`config.mk`:
```
export PLATFORM = ihp-sg13g2
export DESIGN_NAME = recv_init_draw
export DESIGN_NICKNAME = d
export VERILOG_FILES = /design/src/rtl/recv_init_draw_pkg.sv /design/src/rtl/recv_init_draw_card_dup_tracker.sv /design/src/rtl/recv_init_draw.sv
export SDC_FILE = /design/constraint.sdc
export NUM_CORES = 1
export LEC_CHECK = 0
export BUFFER_PORTS_ARGS = -buffer_cell sg13g2_buf_2
export CAP_MARGIN = 40
export CORE_ASPECT_RATIO = 0.75
export CORE_MARGIN = 22
export CORE_UTILIZATION = 56
export DETAILED_ROUTE_END_ITERATION = 6
export PLACE_DENSITY = 0.82
export SETUP_SLACK_MARGIN = 0.02
export SLEW_MARGIN = 20
export SYNTH_ARGS = -nofsm -noshare
export SYNTH_HDL_FRONTEND = slang
export SYNTH_SLANG_ARGS = --single-unit
```
`constraint.sdc`:
```
create_clock -name clk -period 2.4 [get_ports clk]
set_clock_uncertainty 0.1 [all_clocks]
set_input_delay 0 -clock clk [delete_from_list [all_inputs] [get_ports clk]]
set_output_delay 0 -clock clk [all_outputs]
set_load 0.1 [all_outputs]
```
`src/rtl/recv_init_draw_pkg.sv`:
```
// recv_init_draw_pkg: shared player, game-state and message encodings for the initial-draw receive path
package recv_init_draw_pkg;
  localparam int P1 = 0;
  localparam int P2 = 1;
  localparam logic [3:0] P1_INIT_DRAW = 4'd1;
  localparam logic [3:0] P2_INIT_DRAW = 4'd2;
  localparam logic [3:0] MSG_STATE_CHANGE = 4'd1;
  localparam logic [3:0] MSG_DRAW_CARD = 4'd3;
  typedef enum logic [1:0] {IDLE, RECV, DONE, WAIT_EXIT} state_t;
endpackage

```
`src/rtl/recv_init_draw_card_dup_tracker.sv`:
```
// recv_init_draw_card_dup_tracker: per-card-id copy counters answering "fewer than two copies seen"
module recv_init_draw_card_dup_tracker #(
  parameter int CARD_NUM = 54
) (
  input  logic       clk,
  input  logic       rst,
  input  logic       clr,
  input  logic       inc,
  input  logic [5:0] idx,
  output logic       ok
);
  logic [1:0] cnt [CARD_NUM];
  assign ok = (idx < 6'(CARD_NUM)) && (cnt[idx] < 2'd2);
  // clear all ids together; bump one id per accepted card
  always_ff @(posedge clk or posedge rst)
    if (rst) cnt <= '{default: '0};
    else if (clr) cnt <= '{default: '0};
    else if (inc) cnt[idx] <= cnt[idx] + 2'd1;
endmodule

```
`src/rtl/recv_init_draw.sv`:
```
// recv_init_draw: consumes the opponent's initial DRAW_CARD messages, removes them from the deck and counts the hand
module recv_init_draw
  import recv_init_draw_pkg::*;
#(
  parameter int PLAYER = P1,
  parameter int INIT_CARDS = 14,
  parameter int CARD_NUM = 54
) (
  input  logic       clk,
  input  logic       rst,
  input  logic       interboard_rst,
  input  logic [3:0] cur_game_state,
  input  logic       interboard_en,
  input  logic [3:0] interboard_msg_type,
  input  logic [5:0] interboard_card,
  output logic       deck_take_en,
  output logic [5:0] deck_take_card,
  output logic [4:0] opp_hand_cnt,
  output logic       init_draw_recv_done,
  output logic       init_draw_err
);
  localparam logic [4:0] init_lim = 5'(INIT_CARDS);
  state_t state;
  logic active, take, clr, ok;
  assign active = (PLAYER == P1 && cur_game_state == P2_INIT_DRAW) ||
                  (PLAYER == P2 && cur_game_state == P1_INIT_DRAW);
  assign take = state == RECV && active && interboard_en &&
                interboard_msg_type == MSG_DRAW_CARD && ok && opp_hand_cnt < init_lim;
  assign clr = interboard_rst || (state == IDLE && active);
  recv_init_draw_card_dup_tracker #(.CARD_NUM(CARD_NUM)) u_dup (
    .clk(clk),
    .rst(rst),
    .clr(clr),
    .inc(take),
    .idx(interboard_card),
    .ok(ok)
  );
  // phase sequencing; the count and id tracker update on the accepting edge so back-to-back cards see fresh state
  always_ff @(posedge clk or posedge rst)
    if (rst) begin
      state <= IDLE;
      deck_take_en <= 1'b0;
      deck_take_card <= '0;
      opp_hand_cnt <= '0;
      init_draw_recv_done <= 1'b0;
      init_draw_err <= 1'b0;
    end else if (interboard_rst) begin
      state <= IDLE;
      deck_take_en <= 1'b0;
      deck_take_card <= '0;
      opp_hand_cnt <= '0;
      init_draw_recv_done <= 1'b0;
      init_draw_err <= 1'b0;
    end else begin
      deck_take_en <= take;
      init_draw_recv_done <= 1'b0;
      if (take) begin
        deck_take_card <= interboard_card;
        opp_hand_cnt <= opp_hand_cnt + 5'd1;
      end
      case (state)
        IDLE: if (active) begin
          state <= RECV;
          opp_hand_cnt <= '0;
          init_draw_err <= 1'b0;
        end
        RECV: if (!active) state <= IDLE;
        else if (interboard_en) begin
          if (interboard_msg_type == MSG_STATE_CHANGE) begin
            state <= DONE;
            init_draw_recv_done <= 1'b1;
            init_draw_err <= init_draw_err || opp_hand_cnt != init_lim;
          end else if (!take) init_draw_err <= 1'b1;
        end
        DONE: state <= WAIT_EXIT;
        WAIT_EXIT: if (!active) state <= IDLE;
      endcase
    end
endmodule

```
==> results of run 1 <==
state kept, by name, indices dropped and copies added, names as in the netlist:
register / count
init_draw_err: 1
init_draw_recv_done: 1
state: 2
deck_take_card: 6
u_dup.cnt: 108
opp_hand_cnt: 5
deck_take_en: 1
layout by cell type (no fill, tap or decap), types with 2 or more instances in the layout:
master and instances:
nor4_1 8, nor3_2 2, nand3_1 66, or3_1 2, mux2_1 82, dlygate4sd3_1 16, nand2b_1 13, and2_1 73
and4_1 2, nand4_1 4, buf_1 93, a21oi_1 13, nor4_2 2, nor2b_1 10, a21o_1 6, buf_8 33
nor3_1 8, a221oi_1 10, dfrbpq_1 124, buf_2 36, nor2_2 4, nor2b_2 2, o21ai_1 72, buf_16 16
or4_1 2, or2_1 4, nand2_1 98, a22oi_1 18, nor2_1 16, mux4_1 7, inv_1 14
what timing repair did:
| action | CTS | global route |
|---|---|---|
| gates resized for setup | 0 | 0 |
| setup buffers | 0 | 0 |
| hold buffers | 16 | 0 |
| hold endpoints to repair | 28 | 0 |
worst min-delay path: stages:
cell and delay (ps):
buf_2 90, buf_1 180, nand2_1 110, o21ai_1 60
routing by layer:
metal | global-route usage | wire (microns) | vias up
Metal3 | 0.161 | 12900 | 258
Metal2 | 0.229 | 13000 | 2865
Metal1 | - | - | 2903
Metal4 | 0.00557 | 1580 | 8
Metal5 | 0.000363 | 66 | -
cells in the mapped netlist, drive strengths merged (7+ instances only):
cell,count
a21oi,13
mux4,7
a221oi,10
dfrbpq,124
inv,11
nor4,10
nand2,99
nor3,10
and2,73
buf,72
mux2,82
nand2b,14
a22oi,18
nor2,20
nor2b,12
nand3,66
o21ai,72
logic make-up after synthesis:
logic type | Yosys count | share of synthesized area
and+or+nand+nor | 320 | 0.220
DFF | 124 | 0.474
AOI/OAI and AO/OA | 119 | 0.0927
muxes | 89 | 0.137
buffers and inverters | 83 | 0.0755
xor gates and xnor gates | 1 | 0.00113
cell type report:
| type | count | share of cell area |
|---|---|---|
| clock inverters | 4 | 0.00148 |
| clock buffers | 49 | 0.102 |
| inverters | 11 | 0.00419 |
| repair buffers | 146 | 0.0868 |
| multi-input cells | 529 | 0.392 |
| flip-flops and latches | 124 | 0.413 |
power groups by stage:
| stage | Combinational [mW] | Clock, mW | Sequential, mW |
|---|---|---|---|
| after floorplan | 0.169 | 0 | 2.83 |
| after global placement | 0.215 | 0 | 2.82 |
| after detailed placement | 0.222 | 0 | 2.82 |
| after CTS | 0.236 | 2.79 | 2.80 |
| after global routing | 0.257 | 2.90 | 2.80 |
| final | 0.241 | 2.78 | 2.80 |
worst min-delay path by stage:
stage,to,slack (ps),cells after the start
after detailed placement,deck_take_en,30,2
after global placement,deck_take_en,30,2
after CTS,u_dup.cnt[81],0.6,4
after floorplan,init_draw_recv_done,50,3
final,u_dup.cnt[81],8,4
after global routing,deck_take_en,7,3
==> impl_metrics.csv, run 1 <==
group,metric,value,unit
run_status,outcome,"finished with violations",
synth,synthFlopType,"dfrbpq_1",
clock_network,clk_latency,370,ps
floorplanning,fp-row-count,34,
placed_design,routabilityCongestion,0.548,
power,total_power,5.82,mW
power,pwr-share-seq,0.481,
floorplanning,die_x,219,microns
synth,synth_seq_cells,124,
global_route,grt_max_degree,17,
route,drc,0,
power,p_comb_frac,0.041,
route,drt_iter0_drc,483,
route,antenna_left,0,
setup_path,critPathArrivalTime,2380,ps
synth,yosysSeqAreaShare,0.474,
sta,fin_setup_tns,0,ps
synth,yosysTopAreaCellShare,0.474,
floorplanning,io_pins,32,
clock_network,cts_tree,"built",
setup_path,r2r-start,"state[1]",
hold_path,worstHoldStart,"interboard_card[0]",
clock_network,cts_root_buf,"buf_8",
sta,max_slew_margin,0.779,
floorplanning,start_util,0.572,
final_layout,fin_util,0.657,
placed_design,place_ws,201,ps
synth,ys.warnings.count,1,
global_route,grt_usage,0.0969,
final_layout,synthToLayoutAreaGrowth,14.8,%
route,via_per_inst,6.99,
sta,finalCritPeriodShare,0.928,
sta,tightest_slew,554,ps
sta,max_freq,0.449,GHz
sta,drv_fanout,1,
setup_path,critical_path.max_stage_delay,340,ps
power,leakage,595,nW
sta,setup_viol,0,
power,p_int,4.86,mW
setup_path,critPathKind,"in2reg",
final_layout,multi_input_area,5770,sq um
global_route,gr-total-overflow,0,
placed_design,placed_area,12900,sq um
route,via_count,6034,
setup_path,start_kind,"primary input",
setup_path,r2r-end,"u_dup.cnt[50]",
sta,hold-worst-slack,8.21,ps
final_layout,drive_above_1_share,0.115,
synth,synth_area_leader_cell,"dfrbpq_1",
final_layout,fin_area,14700,sq um
placed_design,hpwl,20000,microns
route,wire_per_inst,31.9,microns
run_status,violations,"fanout limit",
floorplanning,die-area,38300,sq um
setup_path,critPathCapture,"u_dup.cnt[50]",
hold_path,min_path_type,"in2reg",
floorplanning,die_h,175,microns
route,first_pass_iters,5,
setup_path,cp-end-kind,"flip-flop",
sta,rsz0062_at_grt,"false",
setup_path,reg2regPathDepth,8,
setup_path,slowest_stage,"dlygate4sd3_1",
final_layout,n_antenna_cell,0,
setup_path,path_buf_inv,7,
setup_path,worstSetupStartpoint,"interboard_card[1]",
synth,netlist_instances,736,
global_route,grt_pass1_vias,6078,
global_route,antenna_found_initial,0,
synth,yosys-top-cells-area,"dfrbpq_1, mux2_1, nand2_1",
global_route,grt_pass1_wl,42600,microns
final_layout,nets,879,
setup_path,cpLargestDelayFamily,"buffers and inverters",
setup_path,cp_max_fo,8,
synth,synth.distinct_cells,36,
power,vdd_drop_max,9810,uV
power,switching_power,0.968,mW
final_layout,n_fill_cell,1006,
power,p_clk_frac,0.478,
final_layout,seqCellArea,6070,sq um
floorplanning,taps,0,
power,powerDensity,396,nW/um^2
synth,post_synth.cell_area_avg,17.4,sq um
job,max_cap_violations,0,
placed_design,dpl.cell_count,794,
setup_path,crit_required,2550,ps
clock_network,path_clk_slew,20,ps
sta,maxSlewViolCount,0,
setup_path,rrSetupSlack,290,ps
final_layout,fin_cells,863,
clock_network,cts_sinks,124,
synth,synth_nets,754,
setup_path,critPathMostFrequentCell,"buf_1",
power,sw_frac_of_total,0.166,
clock_network,htreeDepth,5,
setup_path,path_depth,13,
clock_network,cts_buffers,49,
sta,layout_setup_ws,172,ps
floorplanning,core-area,22400,sq um
synth,syn_area,12800,sq um
placed_design,port_buffers,31,
setup_path,cp_cell_sequence,"dlygate4sd3_1, buf_2, buf_1, inv_1, buf_1, a221oi_1, o21ai_1, a21oi_1, and4_1, buf_2, buf_1, nand3_1, mux2_1",
clock_network,cts_buffer_depth,3,
sta,period_minus_slack,2230,ps
route,drt_wl_total,27600,microns
sta,hold_viol,0,
(Power assumes the default switching activity.)
==> run 2: changes to the inputs <==
--- a/config.mk
+++ b/config.mk
@@ -7,7 +7,7 @@
 export LEC_CHECK = 0
 export BUFFER_PORTS_ARGS = -buffer_cell sg13g2_buf_2
 export CAP_MARGIN = 40
-export CORE_ASPECT_RATIO = 0.75
+export CORE_ASPECT_RATIO = 0.6
 export CORE_MARGIN = 22
 export CORE_UTILIZATION = 56
 export DETAILED_ROUTE_END_ITERATION = 6
==> impl_metrics.csv, run 2 (synthesis gave the netlist of run 1 again) <==
group,metric,value,unit
hold_path,min_path_type,"in2reg",
placed_design,dpl.cell_count,799,
route,via_count,6143,
floorplanning,die_x,239,microns
sta,drv_fanout,1,
run_status,outcome,"finished with violations",
sta,rsz0062_at_grt,"false",
sta,max_freq,0.461,GHz
sta,setup_viol,0,
global_route,gr-total-overflow,0,
route,drc,0,
route,wire_per_inst,33.0,microns
floorplanning,core-area,22100,sq um
setup_path,critPathArrivalTime,2310,ps
setup_path,critical_path.max_stage_delay,350,ps
power,powerDensity,394,nW/um^2
floorplanning,taps,0,
sta,period_minus_slack,2170,ps
setup_path,cp-end-kind,"flip-flop",
floorplanning,start_util,0.580,
floorplanning,die-area,38600,sq um
clock_network,cts_buffers,49,
route,via_per_inst,7.07,
clock_network,path_clk_slew,30,ps
final_layout,layout_common_cells,"dfrbpq_1, nand2_1, buf_1",
setup_path,crit_required,2540,ps
clock_network,cts_sinks,124,
run_status,violations,"fanout limit",
global_route,grt_usage,0.0983,
floorplanning,fp-row-count,30,
setup_path,critPathMostFrequentCell,"buf_1",
sta,hold_viol,0,
route,drt_iter0_drc,386,
final_layout,largest_register_ffs,108,
global_route,grt_max_degree,17,
sta,tightest_slew,494,ps
final_layout,n_fill_cell,976,
setup_path,cpLargestDelayFamily,"buffers and inverters",
setup_path,cp_cell_sequence,"dlygate4sd3_1, buf_2, buf_1, buf_1, nor2b_1, a22oi_1, nand2_1, o21ai_1, nand3_1, nor3_1, buf_1, buf_1, mux2_1",
sta,layout_setup_ws,229,ps
sta,fin_setup_tns,0,ps
placed_design,hpwl,20600,microns
sta,maxSlewViolCount,0,
final_layout,reg_top3,"u_dup.cnt x108, deck_take_card x6, opp_hand_cnt x5",
floorplanning,die_h,161,microns
final_layout,regMostFlops,"u_dup.cnt",
final_layout,nets,885,
final_layout,n_antenna_cell,0,
route,antenna_left,0,
global_route,grt_pass1_vias,6166,
placed_design,place_ws,311,ps
setup_path,start_kind,"primary input",
placed_design,port_buffers,31,
clock_network,cts_root_buf,"buf_8",
final_layout,final_common_cell,"dfrbpq_1",
job,max_cap_violations,0,
placed_design,routabilityCongestion,0.545,
setup_path,cp_max_fo,8,
global_route,grt_pass1_wl,43900,microns
floorplanning,io_pins,32,
setup_path,critPathKind,"in2reg",
sta,max_slew_margin,0.803,
clock_network,htreeDepth,5,
power,vdd_drop_max,4240,uV
power,leakage,574,nW
route,drt_wl_total,28700,microns
setup_path,path_buf_inv,6,
clock_network,cts_tree,"built",
sta,finalCritPeriodShare,0.905,
final_layout,fin_cells,869,
route,first_pass_iters,4,
clock_network,cts_buffer_depth,3,
final_layout,synthToLayoutAreaGrowth,15.5,%
final_layout,drive_above_1_share,0.119,
setup_path,slowest_stage,"dlygate4sd3_1",
global_route,antenna_found_initial,0,
clock_network,clk_latency,370,ps
-- run 2: timing repair --
action | 4_1_cts | 5_1_grt
setup buffers | 0 | 0
setup endpoints to repair | 0 | 0
hold buffers | 17 | 0
gates resized for setup | 0 | 0
hold endpoints to repair | 37 | 0
-- run 2: worst min-delay path: cells and delay by family --
| family | cells | cell delay, ps |
|---|---|---|
| buffers and inverters | 1 | 70 |
| and+or+nand+nor | 5 | 400 |
| AOI/OAI and AO/OA | 1 | 50 |
-- run 2: per-stage QoR --
stage	cell area [sq um]	util	hold slack, ps	total power, mW
2_1_floorplan	12800	-	53.4	2.99
3_3_place_gp	13000	0.588	52.6	3.04
3_5_place_dp	13000	0.588	57.2	3.05
4_1_cts	14800	0.670	34.5	5.82
5_1_grt	14800	0.670	73.9	5.95
6_report	14800	0.670	96.6	5.83
-- run 2: power by group --
part,switching [mW],internal [mW],total (mW)
Clock,0.800,1.98,2.78
Combinational,0.170,0.0831,0.253
Sequential,0.000353,2.80,2.80
-- run 2: final cells by class --
type                            count  area, sq um  area share
Multi-Input combinational cell    529         5770       0.390
Inverter                           11         61.7     0.00417
Timing Repair Buffer              152         1370      0.0926
Clock buffer                       49         1500       0.102
Sequential cell                   124         6070       0.410
Clock inverter                      4         21.8     0.00147
-- run 2: worst paths after layout --
path                                         from       endpoint  slack (ps)  depth (start not counted)
max in group asynchronous                     rst  u_dup.cnt[33]        1280                          6
setup reg to reg                         state[1]  u_dup.cnt[76]         500                          8
hold reg to reg                      u_dup.cnt[9]   u_dup.cnt[9]         190                          2
setup / recovery               interboard_card[0]  u_dup.cnt[58]         230                         13
min in group asynchronous                     rst  u_dup.cnt[98]         200                          3
hold / removal             interboard_msg_type[0]  u_dup.cnt[71]         100                          7
-- run 2: metal layers --
metal / wire, microns / vias up / GRT usage
Metal4: 1770 / 13 / 0.00446
Metal5: 175 / - / 0.000979
Metal3: 13600 / 324 / 0.171
Metal2: 13100 / 2885 / 0.223
Metal1: - / 2921 / -
==> run 3: changes to the inputs <==
--- a/config.mk
+++ b/config.mk
@@ -9,11 +9,12 @@
 export CAP_MARGIN = 40
 export CORE_ASPECT_RATIO = 0.6
 export CORE_MARGIN = 22
-export CORE_UTILIZATION = 56
+export CORE_UTILIZATION = 55
 export DETAILED_ROUTE_END_ITERATION = 6
-export PLACE_DENSITY = 0.82
+export PLACE_DENSITY = 0.81
 export SETUP_SLACK_MARGIN = 0.02
 export SLEW_MARGIN = 20
 export SYNTH_ARGS = -nofsm -noshare
 export SYNTH_HDL_FRONTEND = slang
+export SYNTH_HIERARCHICAL = 1
 export SYNTH_SLANG_ARGS = --single-unit
==> impl_metrics.csv, run 3 <==
group,metric,value,unit
run_status,outcome,"finished with violations",
run_status,violations,"fanout limit, setup timing",
synth,synth_nets,738,
floorplanning,core-area,22000,sq um
clock_network,cts_tree,"built",
final_layout,synthToLayoutAreaGrowth,29.5,%
sta,hold_viol,0,
global_route,antenna_found_initial,0,
placed_design,routabilityCongestion,0.537,
global_route,grt_pass1_wl,48800,microns
synth,ys.warnings.count,4,
sta,fin_setup_tns,-21330,ps
final_layout,largest_register_ffs,108,
synth,synth-xor-area-share,0.00117,
synth,synth_area_leader_cell,"dfrbpq_1",
synth,yosysTopAreaCellShare,0.488,
synth,yosysMostFrequentCell,"dfrbpq_1",
final_layout,final_common_cell,"buf_1",
synth,post_synth.cell_area_avg,17.3,sq um
setup_path,cp_max_fo,5,
final_layout,fin_area,16100,sq um
route,wire_per_inst,35.5,microns
sta,rsz0062_at_grt,"true",
floorplanning,taps,0,
synth,syn_area,12400,sq um
floorplanning,io_pins,32,
route,drt_iter0_drc,667,
sta,max_slew_margin,0.836,
route,via_per_inst,7.27,
sta,max_freq,0.367,GHz
clock_network,cts_buffers,49,
clock_network,cts_root_buf,"buf_8",
synth,muxShareOfSynthArea,0.0582,
floorplanning,start_util,0.566,
floorplanning,die-area,38200,sq um
final_layout,n_antenna_cell,0,
sta,maxSlewViolCount,0,
sta,finalCritPeriodShare,1.13,
hold_path,min_path_type,"in2reg",
final_layout,drive_above_1_share,0.308,
job,max_cap_violations,0,
global_route,grt_usage,0.110,
route,first_pass_iters,5,
setup_path,cp-end-kind,"flip-flop",
synth,yosys-top-cells-area,"dfrbpq_1, nor2_1, a21oi_2",
power,powerDensity,368,nW/um^2
clock_network,cts_buffer_depth,3,
synth,synth.distinct_cells,37,
final_layout,regMostFlops,"u_dup/cnt",
floorplanning,fp-row-count,30,
floorplanning,die_h,160,microns
final_layout,fin_cells,964,
synth,synth_seq_cells,124,
synth,synth_compound_area_frac,0.196,
sta,drv_fanout,1,
final_layout,nets,980,
setup_path,critPathArrivalTime,2860,ps
final_layout,n_fill_cell,826,
placed_design,placed_area,13300,sq um
clock_network,clk_latency,370,ps
sta,setup_viol,108,
route,antenna_left,0,
placed_design,port_buffers,31,
clock_network,htreeDepth,5,
route,drc,0,
clock_network,path_clk_slew,30,ps
sta,period_minus_slack,2720,ps
sta,layout_setup_ws,-321,ps
power,leakage,523,nW
synth,synth_simple_gate_area_frac,0.187,
placed_design,dpl.cell_count,861,
setup_path,crit_required,2530,ps
final_layout,layout_common_cells,"buf_1, dfrbpq_1, o21ai_1",
setup_path,critPathKind,"reg2reg",
global_route,grt_pass1_vias,6695,
synth,synth_comb_area_leader,"compound AO/OA/AOI/OAI gates",
placed_design,hpwl,21200,microns
global_route,grt_max_degree,17,
global_route,gr-total-overflow,0,
sta,tightest_slew,412,ps
route,via_count,7008,
synth,synthFlopType,"dfrbpq_1",
synth,yosysSeqAreaShare,0.488,
floorplanning,die_x,238,microns
final_layout,reg_top3,"u_dup/cnt x108, deck_take_card x6, opp_hand_cnt x5",
synth,synthTopCellsByCount,"dfrbpq_1, nor2_1, nor2b_1",
route,drt_wl_total,34300,microns
clock_network,cts_sinks,124,
setup_path,start_kind,"flip-flop",
power,vdd_drop_max,11200,uV
synth,netlist_instances,720,
## run 3: per-layer routing
metal	GRT usage	wire, microns	part of all wire	vias up
Metal5	0.00286	188	0.0055	-
Metal4	0.0112	3890	0.11	20
Metal3	0.174	14500	0.42	559
Metal2	0.265	15700	0.46	3321
Metal1	-	-	-	3108
## run 3: final timing paths
path	startpoint	to	slack [ps]	depth (start not counted)
min	cur_game_state[3]	state[0]	30	4
max	u_dup/cnt[33]	u_dup/cnt[90]	-320	17
max in group asynchronous	rst	u_dup/cnt[30]	1140	6
max reg2reg	u_dup/cnt[33]	u_dup/cnt[90]	-320	17
min reg2reg	opp_hand_cnt[4]	opp_hand_cnt[4]	230	2
min in group asynchronous	rst	state[1]	240	3
## run 3: repair_timing
item / in CTS / in global routing
cloned: 0 / 0
setup buffers: 4 / 24
pin swaps: 16 / 15
endpoints found under the setup margin: 87 / 118
hold endpoints to repair: 19 / 0
hold buffers: 24 / 0
gates resized for setup: 46 / 101
## run 3: final cells by class
| cell class | count | area (sq um) | share of cell area |
|---|---|---|---|
| flip-flops and latches | 124 | 6080 | 0.378 |
| multi-input cells | 529 | 5930 | 0.368 |
| repair buffers | 242 | 2480 | 0.154 |
| clock buffers | 49 | 1500 | 0.0934 |
| inverters | 16 | 87.1 | 0.00541 |
| clock inverters | 4 | 21.8 | 0.00135 |
## run 3: cells by family (layout without fill, tap and decap cells)
logic type / count (synthesis) / after routing
xor+xnor: 1 / 1
mux: 30 / 30
buf+inv: 67 / 311
flops: 124 / 124
compound gates: 227 / 227
simple gates: 271 / 271
## run 3: per-stage QoR
| step | hold slack, ps | power, mW | setup slack [ps] | util |
|---|---|---|---|---|
| global placement | 70.2 | 3.08 | -100 | 0.606 |
| detailed placement | 85.8 | 3.09 | -239 | 0.606 |
| global route | 24.4 | 6.03 | -402 | 0.732 |
| floorplan | 8.31 | 3.06 | 72.7 | - |
| CTS | 5.46 | 5.87 | -8.32 | 0.703 |
| finish | 29.4 | 5.92 | -321 | 0.732 |
## run 3: where the power goes
part	switching, mW	internal [mW]	total, mW
registers	0.000473	2.80	2.80
clock network	0.824	1.98	2.80
logic	0.215	0.104	0.319
total	1.04	4.88	5.92
## run 3: critical path, cell delays in order, from the launching register on
cell	delay (ps)
dfrbpq_2	190
mux2_1	130
mux2_1	150
a22oi_1	170
a221oi_1	170
o21ai_1	140
and2_1	130
and2_1	90
nor2b_2	120
nand4_1	190
nor3_2	160
nor2b_2	240
nand2_2	130
buf_8	120
nor2_2	140
nor2b_2	80
a21oi_2	80
nor2_1	60
